$ cat src/rtl/pulse_spacer_if.sv
// Pulse spacer bus: input events and flush toward the spacer, spaced events
// and status back toward the producer.
interface pulse_spacer_if #(
  parameter int unsigned CNT_WIDTH = 4
);
  logic                 flush;
  logic                 in_pulse;
  logic                 out_pulse;
  logic [CNT_WIDTH-1:0] pending;
  logic                 busy;
  logic                 overflow;

  modport master (
    output flush,
    output in_pulse,
    input  out_pulse,
    input  pending,
    input  busy,
    input  overflow
  );

  modport slave (
    input  flush,
    input  in_pulse,
    output out_pulse,
    output pending,
    output busy,
    output overflow
  );
endinterface

$ cat src/rtl/pulse_spacer.sv
// Source-domain pulse spacer: re-emits 1-cycle input events at least MIN_GAP
// cycles apart so a downstream toggle synchronizer always sees a legal period.
// Excess events wait in a pending counter; events beyond its capacity are
// dropped and reported on overflow.
module pulse_spacer #(
  parameter int unsigned MIN_GAP   = 2,
  parameter int unsigned CNT_WIDTH = 4
) (
  input logic           clk,
  input logic           reset,
  pulse_spacer_if.slave ps
);

  localparam int unsigned GAP_W = ($clog2(MIN_GAP) > 1) ? $clog2(MIN_GAP) : 1;
  localparam logic [GAP_W-1:0]     GAP_LOAD = GAP_W'(MIN_GAP - 1);
  localparam logic [CNT_WIDTH-1:0] PEND_MAX = '1;

  logic [GAP_W-1:0]     gap_cnt;
  logic [CNT_WIDTH-1:0] pend_q;
  logic                 out_q;
  logic                 ovf_q;
  logic                 issue;
  logic                 accept;

  // Issue when the spacing window has expired and an event is available;
  // a full queue can still take a new event in the same cycle one leaves.
  always_comb begin
    issue  = !ps.flush && (gap_cnt == '0) && ((pend_q != '0) || ps.in_pulse);
    accept = ps.in_pulse && !ps.flush && ((pend_q != PEND_MAX) || issue);
  end

  // Spacing counter, pending count and registered event/overflow pulses.
  always_ff @(posedge clk or posedge reset) begin
    if (reset) begin
      gap_cnt <= '0;
      pend_q  <= '0;
      out_q   <= 1'b0;
      ovf_q   <= 1'b0;
    end else begin
      out_q <= issue;
      ovf_q <= ps.in_pulse && !ps.flush && !accept;

      // flush leaves gap_cnt alone so spacing from the last issued pulse holds.
      if (issue) begin
        gap_cnt <= GAP_LOAD;
      end else if (gap_cnt != '0) begin
        gap_cnt <= gap_cnt - GAP_W'(1);
      end

      if (ps.flush) begin
        pend_q <= '0;
      end else if (accept && !issue) begin
        pend_q <= pend_q + CNT_WIDTH'(1);
      end else if (!accept && issue) begin
        pend_q <= pend_q - CNT_WIDTH'(1);
      end
    end
  end

  assign ps.out_pulse = out_q;
  assign ps.overflow  = ovf_q;
  assign ps.pending   = pend_q;
  assign ps.busy      = (pend_q != '0) || (gap_cnt != '0);

endmodule

$ cat src/flat_wrapper.sv
// flat-port wrapper written by rule: the top's interface ports become plain ports
module pulse_spacer_flat 
#(
  parameter int unsigned MIN_GAP   = 2,
  parameter int unsigned CNT_WIDTH = 4
)
  (clk, reset, ps_flush, ps_in_pulse, ps_out_pulse, ps_pending, ps_busy, ps_overflow);
  pulse_spacer_if #(.CNT_WIDTH(CNT_WIDTH)) ps_i ();
  input logic clk;
  input logic reset;
  input wire logic [$bits(ps_i.flush)-1:0] ps_flush;
  input wire logic [$bits(ps_i.in_pulse)-1:0] ps_in_pulse;
  output wire logic [$bits(ps_i.out_pulse)-1:0] ps_out_pulse;
  output wire logic [$bits(ps_i.pending)-1:0] ps_pending;
  output wire logic [$bits(ps_i.busy)-1:0] ps_busy;
  output wire logic [$bits(ps_i.overflow)-1:0] ps_overflow;
  assign ps_i.flush = ps_flush;
  assign ps_i.in_pulse = ps_in_pulse;
  assign ps_out_pulse = ps_i.out_pulse;
  assign ps_pending = ps_i.pending;
  assign ps_busy = ps_i.busy;
  assign ps_overflow = ps_i.overflow;
  pulse_spacer #(.MIN_GAP(MIN_GAP), .CNT_WIDTH(CNT_WIDTH)) u_core (.clk(clk), .reset(reset), .ps(ps_i));
endmodule
$ cat config.mk
export PLATFORM = asap7
export DESIGN_NAME = pulse_spacer_flat
export DESIGN_NICKNAME = d
export VERILOG_FILES = /design/src/rtl/pulse_spacer_if.sv /design/src/rtl/pulse_spacer.sv /design/src/flat_wrapper.sv
export SDC_FILE = /design/constraint.sdc
export NUM_CORES = 1
export LEC_CHECK = 0
export BUFFER_PORTS_ARGS = -buffer_cell BUFx2_ASAP7_75t_R
export CORE_MARGIN = 1.2
export CORE_UTILIZATION = 38
export CORNER = BC
export DETAILED_ROUTE_END_ITERATION = 8
export PLACE_DENSITY = 0.69
export SLEW_MARGIN = 20
export SYNTH_ARGS = -nofsm -noshare
export SYNTH_HDL_FRONTEND = slang
export SYNTH_SLANG_ARGS = --single-unit
$ cat constraint.sdc
# times in ps, capacitances in fF
create_clock -name clk -period 150 [get_ports clk]
set_input_delay 15 -clock clk [delete_from_list [all_inputs] [get_ports clk]]
set_output_delay 15 -clock clk [all_outputs]
set_load 2 [all_outputs]
* Word-level counts from Yosys, hierarchy flattened
Index checks and enable logic that the tools add are counted.
Cells by class: eq/ne operators 1, add/subtract/negate cells 3, muxes and demuxes 5, reductions and logical operators 15, bitwise gates (word level) 1
Operators with widths (number):
- $mux 4 | 3
- $logic_and 1x1->1 | 7
- $add 4x1->4 const B | 1
- $ne 4x4->1 const B | 1
- $reduce_bool 4->1 | 1
- $sub 4x1->4 const B | 1
- $logic_not 1->1 | 3
- $logic_or 1x1->1 | 3
- $reduce_bool 3->1 | 1
- $mux 1 | 2
- $not 1->1 | 1
- $sub 1x1->1 const B | 1
Word-level totals: output and inout port bits 7, input port bits 4, logic and storage cells 29, register bits after elaboration 7

* Longest topological paths before layout
Gate-level depths: netlist (run 1).
depth in word-level cells 10, depth in mapped cells 6, mapped depth without buffers 5

* Worst setup path after synthesis (run 1)
OpenSTA, ideal clock, no wires.
path kind flip-flop to flip-flop, start point reg u_core.pend_q[0], in the netlist u_core.ps.pending[0], end point reg u_core.pend_q[2], in the netlist u_core.ps.pending[2], period minus slack after synthesis 171.7 ps, cell stages (with the launch flop) 6, slack -21.7 ps, setup time 15.3 ps, path buffers 0, data required time 134.7 ps, data arrival time 156.3 ps, cell sequence DFFASRHQNx1 > OR4x1 > AND3x1 > AO21x2 > OR2x2 > OAI22x1
Between the ends: longest elaborated chain between the ends 8, elaborated cells between the ends (all ways) 16, those cells by class add/sub (2); eq/ne (1); mux (3); reduce/logical (10)
RTL lines:
- start, declared | RTL line pulse_spacer.sv:19 | logic [CNT_WIDTH-1:0] pend_q;
- start signal, assigned | RTL line pulse_spacer.sv:53 | pend_q <= pend_q + CNT_WIDTH'(1);
- start signal, assigned | RTL line pulse_spacer.sv:55 | pend_q <= pend_q - CNT_WIDTH'(1);
- branches (longest 8 deep; another with $sub 4x1->4)
Several ways; the timed one is not identified. The select of a mux whose other input is x is not followed. A chain may end at the register's enable or synchronous reset.

* Final worst setup path (run 1)
start point reg u_core.pend_q[2], in the netlist u_core.ps.pending[2], end point out ps_busy
Between the ends: longest elaborated chain between the ends 2
RTL lines:
- $reduce_bool 4->1 | RTL line pulse_spacer.sv:63 | assign ps.busy = (pend_q != '0) || (gap_cnt != '0);
- $logic_or 1x1->1 | RTL line pulse_spacer.sv:63
- end, declared | RTL line flat_wrapper.sv:15 | output wire logic [$bits(ps_i.busy)-1:0] ps_busy;
No other way between the ends.

==> impl_metrics.py, run 1 <==
metrics = {
    "power_and_ir_drop": {
        "totalPowerFinal_mw": 0.523,
        "pwr_density_cell_nw_per_um2": 53200,
        "p_switching_mw": 0.205,
        "p_leak_nw": 6.00,
        "intPower_mw": 0.318,
        "comb_power_share": 0.738,
        "ir_drop_v": 0.0109,
        "pwr-share-seq": 0.170,
        "p_clk_frac": 0.091,
        "netSwitchingFraction": 0.391,
    },
    "floorplanning": {
        "ios": 11,
        "fp.dieW_um": 6.47,
        "rows": 14,
        "core_um2": 15.1,
        "die_h_um": 6.47,
        "start_util": 0.417,
        "die_area_um2": 41.9,
    },
    "clock_tree": {
        "cts_tree": "built",
        "clockRootBuffer": "BUFx2",
        "cts_num_sinks": 6,
        "cts_setup_buffers": 0,
        "clk_latency_ps": 27,
        "clkTransAtPathRegs_ps": 9,
        "clockBufferDepth": 2,
        "htree_levels": 1,
        "numCtsBuffers": 3,
    },
    "critical_path": {
        "worstPathArrival_ps": 148,
        "crit_start": "u_core.ps.pending[2]",
        "rr_endpoint": "u_core.ps.pending[2]",
        "ff2ff_path_depth": 5,
        "r2r_slack_ps": -11,
        "worstSetupEndpointType": "output pin",
        "cp-endpoint": "ps_busy",
        "r2r_start": "u_core.ps.pending[0]",
        "critPathRequiredTime_ps": 135,
        "critPathLaunchType": "flip-flop",
        "path_class": "reg2out",
        "cp_max_fo": 2,
    },
    "synthesis": {
        "ys.flop_type": "DFFASRHQNx1",
        "avgSynthCellArea_um2": 0.124,
        "yosys_warnings": 1,
        "synth_async_sr_flop_share": 1.00,
        "netlist_top_cells_count": "9 x INVx1, 6 x AND3x1, 6 x DFFASRHQNx1",
        "synth.most_common_cell": "INVx1",
        "ys_seq_area_frac": 0.361,
        "synthTopCellsByArea": "DFFASRHQNx1 36%, AND3x1 8.3%, INVx1 6.3%, OA211x2 5.6%, OAI22x1 4.6%",
        "synth.distinct_cells": 23,
        "yosysTopAreaCell": "DFFASRHQNx1",
        "synth_cells": 51,
        "synth_top_area_share": 0.361,
        "netlist_area_um2": 6.30,
        "ys_ff_latch": 6,
    },
    "layout": {
        "syn_to_final_growth_pct": 56.0,
        "antenna_cells": 0,
        "multiInputGateArea_um2": 3.35,
        "fill_cells": 88,
        "drive_gt1_frac": 0.506,
        "instances_no_fill": 113,
        "final_core_util": 0.651,
        "ff_latch_area_um2": 2.27,
        "fin_area_um2": 9.83,
        "fin_nets": 91,
    },
    "routing": {
        "firstDrtPassIters": 3,
        "route.m3.wl_um": 74,
        "drt_wl_total_um": 139,
        "wire_per_inst_um": 1.23,
        "route.vias.total": 565,
        "drc": 0,
        "drtIter0Drc": 25,
        "route.layer.m2.wl_um": 50,
        "route.m4.wl_um": 5,
        "via_per_inst": 5.00,
        "ant_nets": 0,
    },
    "sta": {
        "clock-skew-final_ps": 1.43,
        "worst_slew_pin_slew_ps": 37.6,
        "slew_headroom": 0.883,
        "rsz0062_at_grt": "true",
        "setup_ws_ps": -13.1,
        "fin_crit_sh": 1.09,
        "period_minus_slack_ps": 163,
        "setup_violations": 4,
        "hold_slack_ps": 6.07,
        "clock.fmax_mhz": 6130,
        "hold_violations": 0,
        "slew_viol_final": 0,
    },
    "grt": {
        "grt_pass1_wl_um": 233,
        "grt_pass1_vias": 576,
        "grt-ovfl-total": 0,
        "grt_usage": 0.0455,
        "grt_max_degree": 7,
    },
    "run": {
        "max_cap_violations": 0,
    },
    "min_path": {
        "hold_path_class": "in2async",
    },
    "outcome": {
        "status": "complete, but fails checks",
        "violations": "negative setup slack",
    },
    "place": {
        "placed_area_um2": 9.23,
        "post-dp-hpwl_um": 119,
        "dp.cells": 108,
        "place_congestion": 0.481,
        "port_buffers": 10,
    },
}
-- how the worst min path moves through the flow --
stage	start	end	slack [ps]
final	reset	u_core.ps.pending[0]	6
after detailed placement	reset	u_core.ps.overflow	24
after global placement	reset	u_core.ps.pending[1]	24
after floorplan	ps_flush	u_core.ps.pending[3]	10
after global routing	reset	u_core.ps.pending[0]	7
after CTS	reset	u_core.ps.pending[0]	6
-- power by group through the flow --
stage	clock (mW)	sequential, mW	combinational (mW)
finish	0.0478	0.0891	0.386
global route	0.0501	0.0908	0.404
CTS	0.0480	0.0893	0.363
detailed placement	0	0.0900	0.355
global placement	0	0.0896	0.353
floorplan	0	0.0901	0.228
-- through the flow --
stage          setup TNS [ps]  setup WS [ps]
3_3_place_gp            -15.8          -8.27
6_report                -39.7          -13.1
4_1_cts                 -38.7          -12.4
2_1_floorplan           -53.0          -19.3
3_5_place_dp            -21.8          -9.42
5_1_grt                 -57.1          -17.2
-- sequential cells by signal (all words and copies together) (netlist names) --
signal and count:
u_core.gap_cnt 1, u_core.ps.overflow 1, u_core.ps.pending 4
-- cell usage in the layout, fill, tap and decap left out, drive strengths merged --
| cell type | count |
|---|---|
| AO21 | 2 |
| AND5 | 1 |
| DFFASRHQN | 6 |
| XNOR2 | 1 |
| OA21 | 1 |
| NOR2 | 2 |
| OR4 | 2 |
| OR3 | 3 |
| INV | 10 |
| TIEHI | 6 |
| AND2 | 2 |
| OA211 | 3 |
| BUF | 31 |
| AND4 | 1 |
| AND3 | 6 |
| OAI22 | 2 |
| OR2 | 2 |
| NAND2 | 3 |
| AOI211 | 1 |
-- critical path: stages, from the launching register on --
cell,delay [ps]
DFFASRHQNx1,43
BUFx3,16
AND4x1,25
BUFx3,17
NAND2x1,6
BUFx3,14
-- cell type report --
class,count,share of cell area
Timing Repair Buffer,28,0.246
Inverter,10,0.0490
Multi-Input combinational cell,32,0.341
Clock buffer,3,0.0223
Tap cell,28,0.0831
Sequential cell,6,0.231
Tie cell,6,0.0267
-- per-layer routing --
layer | share of wire | vias to the layer above | track usage
M4 | 0.036 | 9 | 0.0170
M5 | 0.058 | 0 | 0.0297
M2 | 0.36 | 304 | 0.0775
M6 | 0 | 0 | 0
M3 | 0.53 | 18 | 0.0981
M7 | 0 | - | 0
M1 | - | 234 | -
-- timing repair --
action	in CTS	in global routing
cloned	0	0
setup endpoints to repair	5	6
hold buffers	2	0
resized for setup	2	5
endpoints found under the hold margin	7	0
-- cells by family (layout without fill, tap and decap cells) --
kind of cell	count (synthesis)	count (layout)	synth area share
other cells	1	6	0.00694
flops	6	6	0.361
simple gates	22	22	0.319
compound gates	9	9	0.176
xor+xnor	1	1	0.0278
buf+inv	12	41	0.109
(Power assumes the default switching activity.)
==> inputs of run 2 (changes only) <==
--- a/config.mk
+++ b/config.mk
@@ -11,6 +11,7 @@
 export CORNER = BC
 export DETAILED_ROUTE_END_ITERATION = 8
 export PLACE_DENSITY = 0.69
+export RECOVER_POWER = 100
 export SLEW_MARGIN = 20
 export SYNTH_ARGS = -nofsm -noshare
 export SYNTH_HDL_FRONTEND = slang
==> run 2 against run 1 <==
  * The run still ends with negative setup slack unresolved
  * Sequential power about the same
  * Power about the same
  * Wire length is the same
  * Final area fell by 0.30%
==> impl_metrics.py, run 2 (same netlist as run 1, synthesis figures left out) <==
metrics = {
    "critical_path": {
        "critPathLaunchType": "flip-flop",
        "critPathRequiredTime_ps": 135,
        "r2r_slack_ps": -11,
        "worstSetupEndpointType": "output pin",
        "cp_max_fo": 2,
        "worstPathArrival_ps": 148,
        "path_class": "reg2out",
        "ff2ff_path_depth": 4,
        "rr_endpoint": "u_core.ps.pending[2]",
        "r2r_start": "u_core.gap_cnt",
        "crit_start": "u_core.ps.pending[2]",
    },
    "sta": {
        "clock-skew-final_ps": 1.43,
        "clock.fmax_mhz": 6130,
        "slew_headroom": 0.883,
        "slew_viol_final": 0,
        "setup_violations": 4,
        "fin_crit_sh": 1.09,
        "period_minus_slack_ps": 163,
        "setup_ws_ps": -13.1,
        "rsz0062_at_grt": "true",
        "hold_violations": 0,
        "worst_slew_pin_slew_ps": 37.6,
    },
    "routing": {
        "route.vias.total": 564,
        "ant_nets": 0,
        "via_per_inst": 4.99,
        "drt_wl_total_um": 139,
        "wire_per_inst_um": 1.23,
        "firstDrtPassIters": 3,
        "drc": 0,
        "drtIter0Drc": 25,
    },
    "outcome": {
        "status": "complete, but fails checks",
        "violations": "negative setup slack",
    },
    "layout": {
        "fin_nets": 91,
        "multiInputGateArea_um2": 3.35,
        "instances_no_fill": 113,
        "antenna_cells": 0,
        "largest_reg_flops": 4,
        "fill_cells": 90,
        "syn_to_final_growth_pct": 55.5,
        "drive_gt1_frac": 0.506,
        "final_core_util": 0.649,
        "final_common_cell": "BUFx2",
        "mostFrequentLayoutCells": "15 x BUFx2, 14 x BUFx3, 8 x INVx1",
        "ff_latch_area_um2": 2.27,
    },
    "grt": {
        "grt_usage": 0.0455,
        "grt_pass1_vias": 576,
        "grt_pass1_wl_um": 233,
        "grt-ovfl-total": 0,
        "grt_max_degree": 7,
    },
    "power_and_ir_drop": {
        "comb_power_share": 0.738,
        "pwr_density_cell_nw_per_um2": 53400,
        "p_clk_frac": 0.091,
        "pwr-share-seq": 0.170,
        "ir_drop_v": 0.0109,
        "intPower_mw": 0.318,
        "totalPowerFinal_mw": 0.523,
        "netSwitchingFraction": 0.391,
        "p_leak_nw": 5.89,
        "p_switching_mw": 0.205,
    },
    "clock_tree": {
        "clk_latency_ps": 27,
        "clockBufferDepth": 2,
        "htree_levels": 1,
        "cts_tree": "built",
        "clkTransAtPathRegs_ps": 9,
        "cts_num_sinks": 6,
        "numCtsBuffers": 3,
        "clockRootBuffer": "BUFx2",
    },
    "floorplanning": {
        "start_util": 0.417,
        "die_area_um2": 41.9,
        "core_um2": 15.1,
        "fp.dieW_um": 6.47,
        "rows": 14,
        "die_h_um": 6.47,
        "ios": 11,
    },
    "min_path": {
        "hold_path_class": "in2async",
    },
    "place": {
        "dp.cells": 108,
        "post-dp-hpwl_um": 119,
        "port_buffers": 10,
        "place_congestion": 0.481,
    },
    "run": {
        "max_cap_violations": 0,
    },
}
-- run 2: power by group through the flow --
stage / sequential, mW / clock, mW / combinational, mW
3_3_place_gp: 0.0896 / 0 / 0.353
6_report: 0.0891 / 0.0478 / 0.386
4_1_cts: 0.0893 / 0.0480 / 0.363
3_5_place_dp: 0.0900 / 0 / 0.355
2_1_floorplan: 0.0901 / 0 / 0.228
5_1_grt: 0.0908 / 0.0501 / 0.404
-- run 2: how the worst max path moves through the flow --
stage,depth (start not counted),to
2_1_floorplan,5,u_core.ps.pending[2]
3_3_place_gp,4,u_core.ps.pending[2]
3_5_place_dp,5,u_core.ps.pending[2]
4_1_cts,5,ps_busy
5_1_grt,5,ps_busy
6_report,5,ps_busy
-- run 2: area by class of cell --
| cell class | count | area share |
|---|---|---|
| multi-input cells | 32 | 0.342 |
| repair buffers | 28 | 0.244 |
| flip-flops and latches | 6 | 0.232 |
| well taps | 28 | 0.0833 |
| inverters | 10 | 0.0491 |
| tie cells | 6 | 0.0268 |
| clock buffers | 3 | 0.0223 |
-- run 2: worst max-delay path: stages (launching register included) --
cell and delay [ps]:
DFFASRHQNx1 43, BUFx3 16, AND4x1 25, BUFx3 17, NAND2x1 6, BUFx3 14
-- run 2: per-stage QoR --
step | hold WS (ps) | TNS (ps) | setup WS, ps | cell area [um2]
final | 6.07 | -38.2 | -13.1 | 9.80
after global placement | 23.6 | -15.8 | -8.27 | 9.23
after detailed placement | 23.6 | -21.8 | -9.42 | 9.23
after CTS | 5.89 | -38.7 | -12.4 | 9.62
after global routing | 6.91 | -55.4 | -17.2 | 9.80
after floorplan | 9.58 | -53.0 | -19.3 | 6.52
-- run 2: routing by layer --
metal  track usage  wire length, um  vias up
M7               0                0        -
M6               0                0        0
M5          0.0297                8        0
M4          0.0170                5        9
M3          0.0981               74       18
M2          0.0775               50      303
M1               -                -      234
-- run 2: repair_timing --
item	CTS	global route
hold buffers	2	0
setup buffers	0	0
resized for setup	2	5
hold endpoints to repair	7	0
setup endpoints to repair	5	6
==> inputs of run 3 (changes only) <==
--- a/config.mk
+++ b/config.mk
@@ -6,10 +6,11 @@
 export NUM_CORES = 1
 export LEC_CHECK = 0
 export BUFFER_PORTS_ARGS = -buffer_cell BUFx2_ASAP7_75t_R
-export CORE_MARGIN = 1.2
-export CORE_UTILIZATION = 38
+export CORE_AREA = 1.2 1.2 5.3 5.5
 export CORNER = BC
 export DETAILED_ROUTE_END_ITERATION = 8
+export DIE_AREA = 0 0 6.5 6.7
+export GPL_TIMING_DRIVEN = 0
 export PLACE_DENSITY = 0.69
 export RECOVER_POWER = 100
 export SLEW_MARGIN = 20
==> run 3 against run 2 <==
  * The flow still finishes with violations (negative setup slack)
  * Power decreased by 2.3%
  * Die area increased by 4.0%
  * Non-clock buffer count decreased by 1
  * Sequential share of layout area about the same
  * Setup slack got worse by 2.3 ps
  * Worst hold slack got worse by 0.33 ps
  * Critical path depth increased by 1
  * Wire length increased by 3.6%
  * Critical path type is now reg2reg
==> impl_metrics.py, run 3 (same netlist as run 1, synthesis figures left out) <==
metrics = {
    "floorplanning": {
        "rows": 15,
        "ios": 11,
        "fp.dieW_um": 6.50,
        "start_util": 0.384,
        "die_h_um": 6.70,
        "die_area_um2": 43.6,
        "core_um2": 16.4,
    },
    "routing": {
        "drc": 0,
        "ant_nets": 0,
        "via_per_inst": 5.16,
        "drt_wl_total_um": 144,
        "wire_per_inst_um": 1.26,
        "drtIter0Drc": 17,
        "route.vias.total": 588,
        "firstDrtPassIters": 2,
    },
    "power_and_ir_drop": {
        "p_clk_frac": 0.094,
        "ir_drop_v": 0.0122,
        "totalPowerFinal_mw": 0.511,
        "pwr_density_cell_nw_per_um2": 52200,
        "pwr-share-seq": 0.165,
        "intPower_mw": 0.309,
        "comb_power_share": 0.741,
        "p_leak_nw": 6.08,
        "netSwitchingFraction": 0.394,
        "p_switching_mw": 0.201,
    },
    "sta": {
        "slew_headroom": 0.884,
        "rsz0062_at_grt": "true",
        "fin_crit_sh": 1.10,
        "clock-skew-final_ps": 1.04,
        "setup_ws_ps": -15.3,
        "hold_violations": 0,
        "setup_violations": 3,
        "period_minus_slack_ps": 165,
        "slew_viol_final": 0,
        "clock.fmax_mhz": 6050,
        "worst_slew_pin_slew_ps": 37.2,
    },
    "critical_path": {
        "ff2ff_path_depth": 6,
        "r2r_slack_ps": -15,
        "crit_start": "u_core.ps.pending[2]",
        "worstPathArrival_ps": 179,
        "path_class": "reg2reg",
        "cp_max_fo": 4,
        "critPathRequiredTime_ps": 163,
        "rr_endpoint": "u_core.ps.pending[1]",
        "critPathLaunchType": "flip-flop",
        "worstSetupEndpointType": "flip-flop",
        "r2r_start": "u_core.ps.pending[2]",
    },
    "grt": {
        "grt_pass1_vias": 560,
        "grt_usage": 0.0443,
        "grt-ovfl-total": 0,
        "grt_max_degree": 7,
        "grt_pass1_wl_um": 238,
    },
    "layout": {
        "mostFrequentLayoutCells": "14 x BUFx3, 14 x BUFx2, 8 x INVx1",
        "final_core_util": 0.596,
        "antenna_cells": 0,
        "fin_nets": 90,
        "syn_to_final_growth_pct": 55.3,
        "largest_reg_flops": 4,
        "drive_gt1_frac": 0.512,
        "fin_area_um2": 9.78,
    },
    "clock_tree": {
        "cts_num_sinks": 6,
        "clk_latency_ps": 27,
        "numCtsBuffers": 3,
        "clockRootBuffer": "BUFx2",
        "clkTransAtPathRegs_ps": 9,
        "htree_levels": 1,
        "clockBufferDepth": 2,
        "cts_tree": "built",
    },
    "outcome": {
        "violations": "negative setup slack",
        "status": "complete, but fails checks",
    },
    "run": {
        "max_cap_violations": 0,
    },
    "place": {
        "port_buffers": 10,
        "post-dp-hpwl_um": 91.9,
        "place_congestion": 0.452,
        "placed_area_um2": 8.12,
    },
    "min_path": {
        "hold_path_class": "in2async",
    },
}
-- run 3: changes by cell type in the layout (fill, tap and decap cells not counted), sizes merged --
cell	delta
BUF	-1
-- run 3: worst max-delay path by stage --
stage	end	slack (ps)	cells past startpoint
6_report	u_core.ps.pending[1]	-15	6
2_1_floorplan	u_core.ps.pending[2]	-19	5
5_1_grt	u_core.ps.pending[1]	-19	6
3_3_place_gp	u_core.ps.pending[2]	-26	5
4_1_cts	u_core.ps.pending[1]	-14	6
3_5_place_dp	u_core.ps.pending[1]	-26	5
-- run 3: final cells by class --
cell class                 instances  area [um2]
buffer                             2       0.233
tap                               30       0.875
multi-input combinational         32        3.37
fill                              99        6.62
inverter                          10       0.467
timing repair buffer              25        2.08
tie                                6       0.262
clock buffer                       3       0.219
sequential                         6        2.27
-- run 3: layer usage --
layer | track usage | wire [um] | up-vias
M1 | - | - | 232
M2 | 0.0794 | 49 | 303
M3 | 0.0915 | 74 | 43
M4 | 0.0272 | 15 | 10
M5 | 0.0195 | 6 | 0
M6 | 0 | 0 | 0
M7 | 0 | 0 | -
-- run 3: worst max-delay path, stage by stage (launching register included) --
cell	delay (ps)
DFFASRHQNx1	38
BUFx3	17
OR4x1	30
AND3x1	14
AO21x2	21
OR2x2	21
OAI22x1	9
-- run 3: power by group through the flow --
stage	combinational [mW]	sequential, mW	clock (mW)
2_1_floorplan	0.228	0.0901	0
3_3_place_gp	0.274	0.0928	0
3_5_place_dp	0.274	0.0929	0
4_1_cts	0.346	0.0843	0.0482
5_1_grt	0.394	0.0852	0.0515
6_report	0.379	0.0842	0.0482
-- run 3: metrics by stage --
stage	setup WS, ps	TNS (ps)	instances	hold WS, ps
after floorplan	-19.3	-53.0	56	9.58
after global placement	-26.5	-74.0	96	23.8
after detailed placement	-26.4	-74.0	96	23.8
after CTS	-13.8	-37.3	112	5.61
after global routing	-18.9	-54.1	114	7.52
final	-15.3	-39.8	114	5.74
-- run 3: repair_timing --
item,4_1_cts,5_1_grt
setup buffers,11,2
pin swaps,5,3
hold buffers,2,0
setup endpoints to repair,4,6
hold endpoints to repair,7,0
gates resized for setup,1,3
